## src/rtl/lcd_bus_monitor.sv

```systemverilog
// lcd_bus_monitor
//   Passive observer of an HD44780-style parallel LCD bus. Decodes each
//   EN-strobed transfer as a command or a data write. Keeps a 2x16 shadow of
//   the visible display RAM and flags EN width / spacing violations.
//
// Ports
//   CLK, RST        system clock, async active-high reset
//   RS, EN, DATA    raw LCD bus (asynchronous to CLK)
//   RD_ADDR         shadow read index {line, column[3:0]}
//   CLR_ERR         synchronous clear of the sticky error flags
//   RD_CHAR         registered shadow byte at RD_ADDR
//   WR_STB/WR_ADDR  character-stored pulse and its index
//   CMD_STB/CMD     command-decoded pulse and last command byte
//   CURSOR          address counter
//   DISP_ON         display-on bit
//   BUSY            clear fill in progress
//   ERR_PULSE       sticky: EN high shorter than MIN_EN_HIGH
//   ERR_GAP         sticky: transfer started too early or while BUSY
//
// state    | meaning
// ---------+-----------------------------------------------------------
// S_IDLE   | waiting for a synchronized EN rising edge
// S_HIGH   | counting EN-high cycles until the falling edge
// S_DECODE | one cycle: apply the latched command / data byte
// S_CLEAR  | writing spaces into all 32 shadow entries, BUSY high

module lcd_bus_monitor #(
   parameter int MIN_EN_HIGH = 4,
   parameter int MIN_GAP     = 4000
) (
   input  logic       CLK,
   input  logic       RST,
   input  logic       RS,
   input  logic       EN,
   input  logic [7:0] DATA,
   input  logic [4:0] RD_ADDR,
   input  logic       CLR_ERR,
   output logic [7:0] RD_CHAR,
   output logic       WR_STB,
   output logic [4:0] WR_ADDR,
   output logic       CMD_STB,
   output logic [7:0] CMD,
   output logic [4:0] CURSOR,
   output logic       DISP_ON,
   output logic       BUSY,
   output logic       ERR_PULSE,
   output logic       ERR_GAP
);

   localparam int HW = $clog2(MIN_EN_HIGH + 1);
   localparam int GW = $clog2(MIN_GAP + 1);
   localparam logic [HW-1:0] HI_MIN  = HW'(MIN_EN_HIGH);
   localparam logic [GW-1:0] GAP_MIN = GW'(MIN_GAP);

   typedef enum logic [1:0] {S_IDLE, S_HIGH, S_DECODE, S_CLEAR} state_t;
   state_t state, state_nxt;

   logic          en_s1, en_s2, en_d, rs_s1, rs_s2;
   logic [7:0]    data_s1, data_s2;
   logic          en_rise, en_fall;
   logic [HW-1:0] hi_cnt;
   logic [GW-1:0] gap_cnt;
   logic [4:0]    fill_idx;
   logic          rs_lat;
   logic [7:0]    dat_lat;
   logic          id_inc, cgram;
   logic [7:0]    shadow [32];
   logic          accept, short_pulse, gap_err, start, is_clear;

   // RS/DATA take the same two-flop path as EN so they stay aligned with it.
   always_ff @(posedge CLK or posedge RST) begin
      if (RST) begin
         en_s1   <= 1'b0;
         en_s2   <= 1'b0;
         en_d    <= 1'b0;
         rs_s1   <= 1'b0;
         rs_s2   <= 1'b0;
         data_s1 <= '0;
         data_s2 <= '0;
      end else begin
         en_s1   <= EN;
         en_s2   <= en_s1;
         en_d    <= en_s2;
         rs_s1   <= RS;
         rs_s2   <= rs_s1;
         data_s1 <= DATA;
         data_s2 <= data_s1;
      end
   end

   assign en_rise  = en_s2 & ~en_d;
   assign en_fall  = ~en_s2 & en_d;
   assign is_clear = ~rs_lat & (dat_lat == 8'h01);
   assign BUSY     = (state == S_CLEAR);

   always_ff @(posedge CLK or posedge RST) begin
      if (RST) state <= S_IDLE;
      else     state <= state_nxt;
   end

   always_comb begin
      state_nxt   = state;
      start       = 1'b0;
      accept      = 1'b0;
      short_pulse = 1'b0;
      gap_err     = 1'b0;
      case (state)
         S_IDLE: begin
            if (en_rise) begin
               state_nxt = S_HIGH;
               start     = 1'b1;
               gap_err   = (gap_cnt < GAP_MIN);
            end
         end
         S_HIGH: begin
            if (en_fall) begin
               if (hi_cnt >= HI_MIN) begin
                  state_nxt = S_DECODE;
                  accept    = 1'b1;
               end else begin
                  state_nxt   = S_IDLE;
                  short_pulse = 1'b1;
               end
            end
         end
         S_DECODE: begin
            state_nxt = is_clear ? S_CLEAR : S_IDLE;
            // A rise here is always early; if a clear follows, the bus is
            // about to be busy and the transfer is dropped.
            if (en_rise) begin
               gap_err = (gap_cnt < GAP_MIN) | is_clear;
               if (!is_clear) begin
                  state_nxt = S_HIGH;
                  start     = 1'b1;
               end
            end
         end
         S_CLEAR: begin
            gap_err = en_rise;
            if (fill_idx == 5'd31) state_nxt = S_IDLE;
         end
         default: state_nxt = S_IDLE;
      endcase
   end

   always_ff @(posedge CLK or posedge RST) begin
      if (RST) begin
         hi_cnt    <= '0;
         gap_cnt   <= GAP_MIN;
         fill_idx  <= '0;
         rs_lat    <= 1'b0;
         dat_lat   <= '0;
         id_inc    <= 1'b1;
         cgram     <= 1'b0;
         for (int i = 0; i < 32; i++) shadow[i] <= 8'h20;
         RD_CHAR   <= 8'h20;
         WR_STB    <= 1'b0;
         WR_ADDR   <= '0;
         CMD_STB   <= 1'b0;
         CMD       <= '0;
         CURSOR    <= '0;
         DISP_ON   <= 1'b0;
         ERR_PULSE <= 1'b0;
         ERR_GAP   <= 1'b0;
      end else begin
         WR_STB    <= 1'b0;
         CMD_STB   <= 1'b0;
         RD_CHAR   <= shadow[RD_ADDR];
         // A new error wins over a simultaneous clear.
         ERR_PULSE <= short_pulse | (ERR_PULSE & ~CLR_ERR);
         ERR_GAP   <= gap_err | (ERR_GAP & ~CLR_ERR);

         if (start)
            hi_cnt <= HW'(1);
         else if (state == S_HIGH && en_s2 && hi_cnt < HI_MIN)
            hi_cnt <= hi_cnt + 1'b1;

         if (accept) begin
            gap_cnt <= '0;
            rs_lat  <= rs_s2;
            dat_lat <= data_s2;
         end else if (gap_cnt < GAP_MIN) begin
            gap_cnt <= gap_cnt + 1'b1;
         end

         if (state == S_DECODE) begin
            if (rs_lat) begin
               if (!cgram) begin
                  shadow[CURSOR] <= dat_lat;
                  WR_ADDR        <= CURSOR;
                  WR_STB         <= 1'b1;
                  CURSOR         <= id_inc ? CURSOR + 5'd1 : CURSOR - 5'd1;
               end
            end else begin
               CMD_STB <= 1'b1;
               CMD     <= dat_lat;
               casez (dat_lat)
                  8'b1???????: begin
                     cgram  <= 1'b0;
                     CURSOR <= {dat_lat[6], dat_lat[3:0]};
                  end
                  8'b01??????: cgram <= 1'b1;
                  8'b001?????: begin end
                  8'b0001????: begin
                     if (!dat_lat[3])
                        CURSOR <= dat_lat[2] ? CURSOR + 5'd1 : CURSOR - 5'd1;
                  end
                  8'b00001???: DISP_ON <= dat_lat[2];
                  8'b000001??: id_inc  <= dat_lat[1];
                  8'b0000001?: CURSOR  <= '0;
                  8'b00000001: begin
                     CURSOR <= '0;
                     id_inc <= 1'b1;
                     cgram  <= 1'b0;
                  end
                  default: begin end
               endcase
            end
         end

         if (state == S_CLEAR) begin
            shadow[fill_idx] <= 8'h20;
            fill_idx         <= fill_idx + 5'd1;
         end
      end
   end

endmodule

```

## config.mk

```make
export PLATFORM = asap7
export DESIGN_NAME = lcd_bus_monitor
export DESIGN_NICKNAME = d
export VERILOG_FILES = /design/src/rtl/lcd_bus_monitor.sv
export SDC_FILE = /design/constraint.sdc
export NUM_CORES = 1
export LEC_CHECK = 0
export BUFFER_PORTS_ARGS = -buffer_cell BUFx2_ASAP7_75t_R
export CORE_MARGIN = 2
export CORE_UTILIZATION = 35
export CORNER = BC
export CTS_CLUSTER_SIZE = 40
export DETAILED_ROUTE_END_ITERATION = 7
export PLACE_DENSITY_LB_ADDON = 0.3
export SLEW_MARGIN = 20
export SYNTH_ARGS = -nofsm -noshare
export SYNTH_HDL_FRONTEND = slang
export SYNTH_SLANG_ARGS = --single-unit
```

## constraint.sdc

```tcl
# times in ps, capacitances in fF
create_clock -name CLK -period 3290 [get_ports CLK]
set_input_delay 658 -clock CLK [delete_from_list [all_inputs] [get_ports CLK]]
set_output_delay 658 -clock CLK [all_outputs]
set_load 0.5 [all_outputs]
```

==> results_dict.tcl, run 1 <==
set metrics [dict create \
    status "finished, final reports clean" \
    finalCritPeriodShare_pct 28.8 \
    fin_crit_ps 948 \
    htree_levels 1 \
    seq_area_frac_synth_pct 46.4 \
    powerDensity_nw_per_um2 1410 \
    clock.fmax_ghz 1.05 \
    syn_area_per_cell_um2 0.147 \
    grt_overflow_total 0 \
    route.vias.total 20100 \
    cts_hold_buffers 0 \
    slew_headroom_pct 19.0 \
    fin_ws_ps 2342 \
    cts_tree "done" \
    p_switching_w 0.000178 \
    power.internal_w 0.000250 \
    finalSetupTns_ps 0 \
    dieArea_um2 1040 \
    hpwl_um 5060 \
    yosysWarnings 1 \
    dr.pass1.iters 6 \
    synth_common_cells "DFFASRHQNx1 (341), NAND2x1 (260), INVx1 (221)" \
    leakage_nw 143 \
    drt-initial-drc-count 485 \
    synthesis.area_um2 279 \
    detail_route.wl_per_cell_um 3.14 \
    final_nets 2192 \
    grt_pass1_vias 17100 \
    power.share.clock_pct 29.2 \
    drv_cap 0 \
    synth_largest_area_cell "DFFASRHQNx1" \
    yosysTopAreaCellShare_pct 46.4 \
    cp_max_fo 65 \
    grt_usage_pct 8.57 \
    finalCoreUtilization_pct 38.8 \
    clock_path_buffers 3 \
    wl_um 7680 \
    min_path_type "reg -> reg" \
    drive_gt1_share_pct 24.1 \
    finalSetupViolCount 0 \
    post-synth-top-count-cell "DFFASRHQNx1" \
    async_flop_share_pct 100 \
    ys_types 39 \
    cts_setup_buffers 0 \
    start_util_pct 35.6 \
    clk_latency_ps 73 \
    grt_max_degree 134 \
    place_ws_ps 2264 \
    place_congestion 0.610 \
    grt_pass1_wl_um 11100 \
    m2_length_um 2830 \
    cts_buffers 20 \
    rows 103 \
    viasPerCell 8.22 \
    multi_input_area_um2 128 \
    timing.final.hold_violations 0 \
    ys_ff_latch 341 \
    seq_area_um2 129 \
    core_area_um2 782 \
    route.detailed.drc 0 \
    dieHeight_um 32.2 \
    reg2regPathDepth 6 \
    clk_pin_slew_worst_paths_ps 13 \
    synth_flop_cell "DFFASRHQNx1" \
    ctsResizeCount 0 \
    m3WireLength_um 3720 \
    area_delta_synth_final_pct 9.00 \
    antenna_cells 0 \
    rsz0062_at_grt "no" \
    die_w_um 32.2 \
    fin_area_um2 304 \
    tightest_slew_ps 259 \
    ant_nets 0 \
    clock_skew_ps 7.62 \
    p_seq_share_pct 35.8 \
    cp-start-kind "primary input" \
    postSynthCellCount 1896 \
    p_comb_share_pct 34.9 \
    synth_area_leaders "DFFASRHQNx1 (46%), AOI211x1 (9.7%), OA211x2 (8.5%), NAND2x1 (8.2%), AND2x2 (3.8%)" \
    swShare_pct 41.6 \
    cts_root_buffer "BUFx8" \
    io_pins 50 \
    critical_path_arrival_ps 1011 \
    nFillCells 3724 \
    io_buffer_count 49 \
    wl_m4_um 962 \
    endpoint_kind "flip-flop" \
    cp.required_ps 3353 \
    slew_violations 0 \
    placed_cell_area_um2 295 \
    cts_sinks 341 \
    ir_worst_vdd_mv 0.623 \
    worstSetupPathType "in -> reg" \
    holdPathStages 1 \
]
[cells by family after synthesis]
| logic type | synth area share, % |
|---|---|
| XOR/XNOR | 1.09 |
| flip-flops | 46.4 |
| other | 0.0157 |
| AO/OA/AOI/OAI | 23.3 |
| AND/OR/NAND/NOR | 21.3 |
| buffers and inverters | 7.82 |
[layer usage]
metal	share of wire, %	track usage, %	vias up
M1	-	-	6746
M2	37	20.7	11700
M3	48	17.1	1502
M4	13	2.80	111
M5	2.1	1.18	0
M6	0	0	0
M7	0	0	-
[cell usage in the layout, fill, tap and decap left out, drive strengths merged, types with 89 or more instances in the layout]
cell and n:
DFFASRHQN 341, AND3 89, AND2 122, BUF 97
AOI211 155, OR3 102, TIEHI 341, OA211 203
INV 232, NAND2 260
[worst paths after layout]
check | startpoint | end | slack [ps]
min in group asynchronous | RST | gap_cnt[0] | 591
setup reg to reg | CURSOR[0] | shadow[101] | 2901
hold reg to reg | rs_s1 | rs_s2 | 29
hold / removal | rs_s1 | rs_s2 | 29
max in group asynchronous | RST | shadow[141] | 2424
setup / recovery | RD_ADDR[0] | RD_CHAR[2] | 2342
[layout make-up]
cell class	instances	area share, %
Clock buffer	29	2.46
Clock inverter	6	0.365
Timing Repair Buffer	68	1.87
Tie cell	341	4.91
Sequential cell	341	42.6
Tap cell	258	2.48
Multi-Input combinational cell	1174	42.0
Inverter	228	3.36
[critical path, stage by stage]
cell and delay [ps]:
BUFx2 43, INVx2 99, OA211x2 69, OR3x1 21, AO33x2 30, OR2x2 16
[power groups by stage]
stage	combinational (W)	clock [W]	sequential [W]
3_3_place_gp	0.000148	0	0.000155
2_1_floorplan	0.000127	0	0.000144
4_1_cts	0.000148	0.000126	0.000153
6_report	0.000149	0.000125	0.000153
5_1_grt	0.000155	0.000130	0.000154
3_5_place_dp	0.000148	0	0.000155
[sequential cells by signal, indices dropped and copies added (netlist names), 2 cells and up]
| signal | flops |
|---|---|
| CMD | 8 |
| CURSOR | 5 |
| RD_CHAR | 8 |
| WR_ADDR | 5 |
| dat_lat | 8 |
| data_s1 | 8 |
| data_s2 | 8 |
| fill_idx | 5 |
| gap_cnt | 12 |
| hi_cnt | 3 |
| shadow | 256 |
| state | 2 |
[stage by stage]
step / hold slack (ps) / cells / power (W)
finish: 29.4 / 2445 / 0.000428
global route: 32.0 / 2445 / 0.000439
CTS: 30.4 / 2444 / 0.000427
detailed placement: 31.6 / 2409 / 0.000303
global placement: 31.3 / 2409 / 0.000303
floorplan: 30.8 / 2236 / 0.000272
Power figures use the tool's default switching activity.
==> run 2, diff against run 1 <==
==> constraint.sdc (replaced) <==
# times in ps, capacitances in fF
create_clock -name CLK -period 834 [get_ports CLK]
set_input_delay 166.8 -clock CLK [delete_from_list [all_inputs] [get_ports CLK]]
set_output_delay 166.8 -clock CLK [all_outputs]
set_load 0.5 [all_outputs]
==> results_dict.tcl, run 2 (synthesis results as in run 1) <==
set metrics [dict create \
    htree_levels 1 \
    area_delta_synth_final_pct 9.13 \
    worstSetupPathType "reg -> out" \
    drv_cap 0 \
    wl_um 7660 \
    finalSetupTns_ps 0 \
    ctsResizeCount 0 \
    top_regs "shadow: 256 flops, gap_cnt: 12 flops" \
    gr-usage-m3_pct 17.0 \
    viasPerCell 8.21 \
    leakage_nw 144 \
    cts_hold_buffers 0 \
    finalCritPeriodShare_pct 55.1 \
    nFillCells 3727 \
    io_pins 50 \
    dr.pass1.iters 4 \
    slew_violations 0 \
    min_path_type "reg -> reg" \
    endpoint_kind "output port" \
    start_util_pct 35.6 \
    finalSetupViolCount 0 \
    top_usage_layer "M2" \
    grt_overflow_total 0 \
    drt-initial-drc-count 744 \
    crit_chain "INVx1, BUFx2" \
    clk_latency_ps 76 \
    cpMaxStageDelayCell "DFFASRHQNx1" \
    rsz0062_at_grt "no" \
    route.detailed.drc 0 \
    mostFrequentLayoutCells "DFFASRHQNx1 (341), TIEHIx1 (341), NAND2x1 (260)" \
    final_nets 2192 \
    timing.final.hold_violations 0 \
    place_congestion 0.611 \
    largest-register "shadow" \
    ir_worst_vdd_mv 2.99 \
    hpwl_um 5020 \
    clock.fmax_ghz 2.18 \
    cp-start-kind "flip-flop" \
    dieHeight_um 32.2 \
    tightest_slew_ps 252 \
    cts_tree "done" \
    ant_nets 0 \
    status "finished, final reports clean" \
    grtUsagem2_pct 21.0 \
    grt_pass1_vias 16900 \
    antenna_cells 0 \
    clk_pin_slew_worst_paths_ps 14 \
    fin_crit_ps 459 \
    clock_path_buffers 3 \
    route.vias.total 20100 \
    cp.required_ps 667 \
    grt_pass1_wl_um 11000 \
    seq_area_um2 129 \
    cts_root_buffer "BUFx8" \
    grt_max_degree 129 \
    grt_util_m4_pct 2.46 \
    fin_ws_ps 375 \
    multi_input_area_um2 128 \
    core_area_um2 782 \
    cts_sinks 341 \
    max_stage_delay_ps 125 \
    grt_usage_pct 8.52 \
    io_buffer_count 49 \
    dieArea_um2 1040 \
    die_w_um 32.2 \
    detail_route.wl_per_cell_um 3.13 \
    cts_buffers 20 \
    rows 103 \
    critical_path_arrival_ps 292 \
    place_ws_ps 329 \
    drive_gt1_share_pct 24.1 \
    clock_skew_ps 8.32 \
    cp_max_fo 24 \
    cts_setup_buffers 0 \
    largest_reg_flops 256 \
    powerDensity_nw_per_um2 5570 \
    slew_headroom_pct 21.2 \
]
==> run 2: path summary, 6_finish.rpt <==
kind / from / end / slack (ps) / depth (start not counted)
min in group asynchronous: RST / gap_cnt[4] / 101 / 2
min: data_s1[2] / data_s2[2] / 31 / 1
max reg2reg: CURSOR[1] / shadow[125] / 429 / 6
max: CURSOR[1] / CURSOR[1] / 375 / 2
min reg2reg: data_s1[2] / data_s2[2] / 31 / 1
max in group asynchronous: RST / shadow[157] / 515 / 4
==> run 2: final cells by class <==
| type | count | share of cell area, % |
|---|---|---|
| Clock buffer | 31 | 2.60 |
| Clock inverter | 5 | 0.240 |
| Sequential cell | 341 | 42.5 |
| Inverter | 228 | 3.37 |
| Tie cell | 341 | 4.90 |
| Tap cell | 258 | 2.47 |
| Timing Repair Buffer | 68 | 1.96 |
| Multi-Input combinational cell | 1174 | 42.0 |
==> run 2: worst max-delay path: cells and delay by family (launching register included) <==
| family | cells | cell delay (ps) |
|---|---|---|
| DFF | 1 | 125 |
| buffers and inverters | 2 | 90 |
==> run 2: power by group <==
part | leakage (nW) | switching (W) | internal, W | total (W)
combinational | 101 | 0.000373 | 0.000222 | 0.000595
clock | 8.18 | 0.000233 | 0.000269 | 0.000502
sequential | 35.1 | 0.0000925 | 0.000506 | 0.000599
total | 144 | 0.000698 | 0.000997 | 0.00170
==> run 2: metrics by stage <==
stage	cells	util, %	power (W)	area (um^2)	hold slack (ps)
finish	2446	38.9	0.00170	304	30.6
global placement	2407	37.7	0.00119	295	31.3
CTS	2443	38.8	0.00169	303	29.5
detailed placement	2407	37.7	0.00120	295	31.4
global route	2446	38.9	0.00174	304	32.2
floorplan	2236	-	0.00107	294	30.8
==> run 2: layer usage <==
| metal | wire length, um | part of all wire [%] |
|---|---|---|
| M7 | 0 | 0 |
| M6 | 1 | 0.013 |
| M5 | 146 | 1.9 |
| M4 | 968 | 13 |
| M3 | 3720 | 49 |
| M2 | 2830 | 37 |
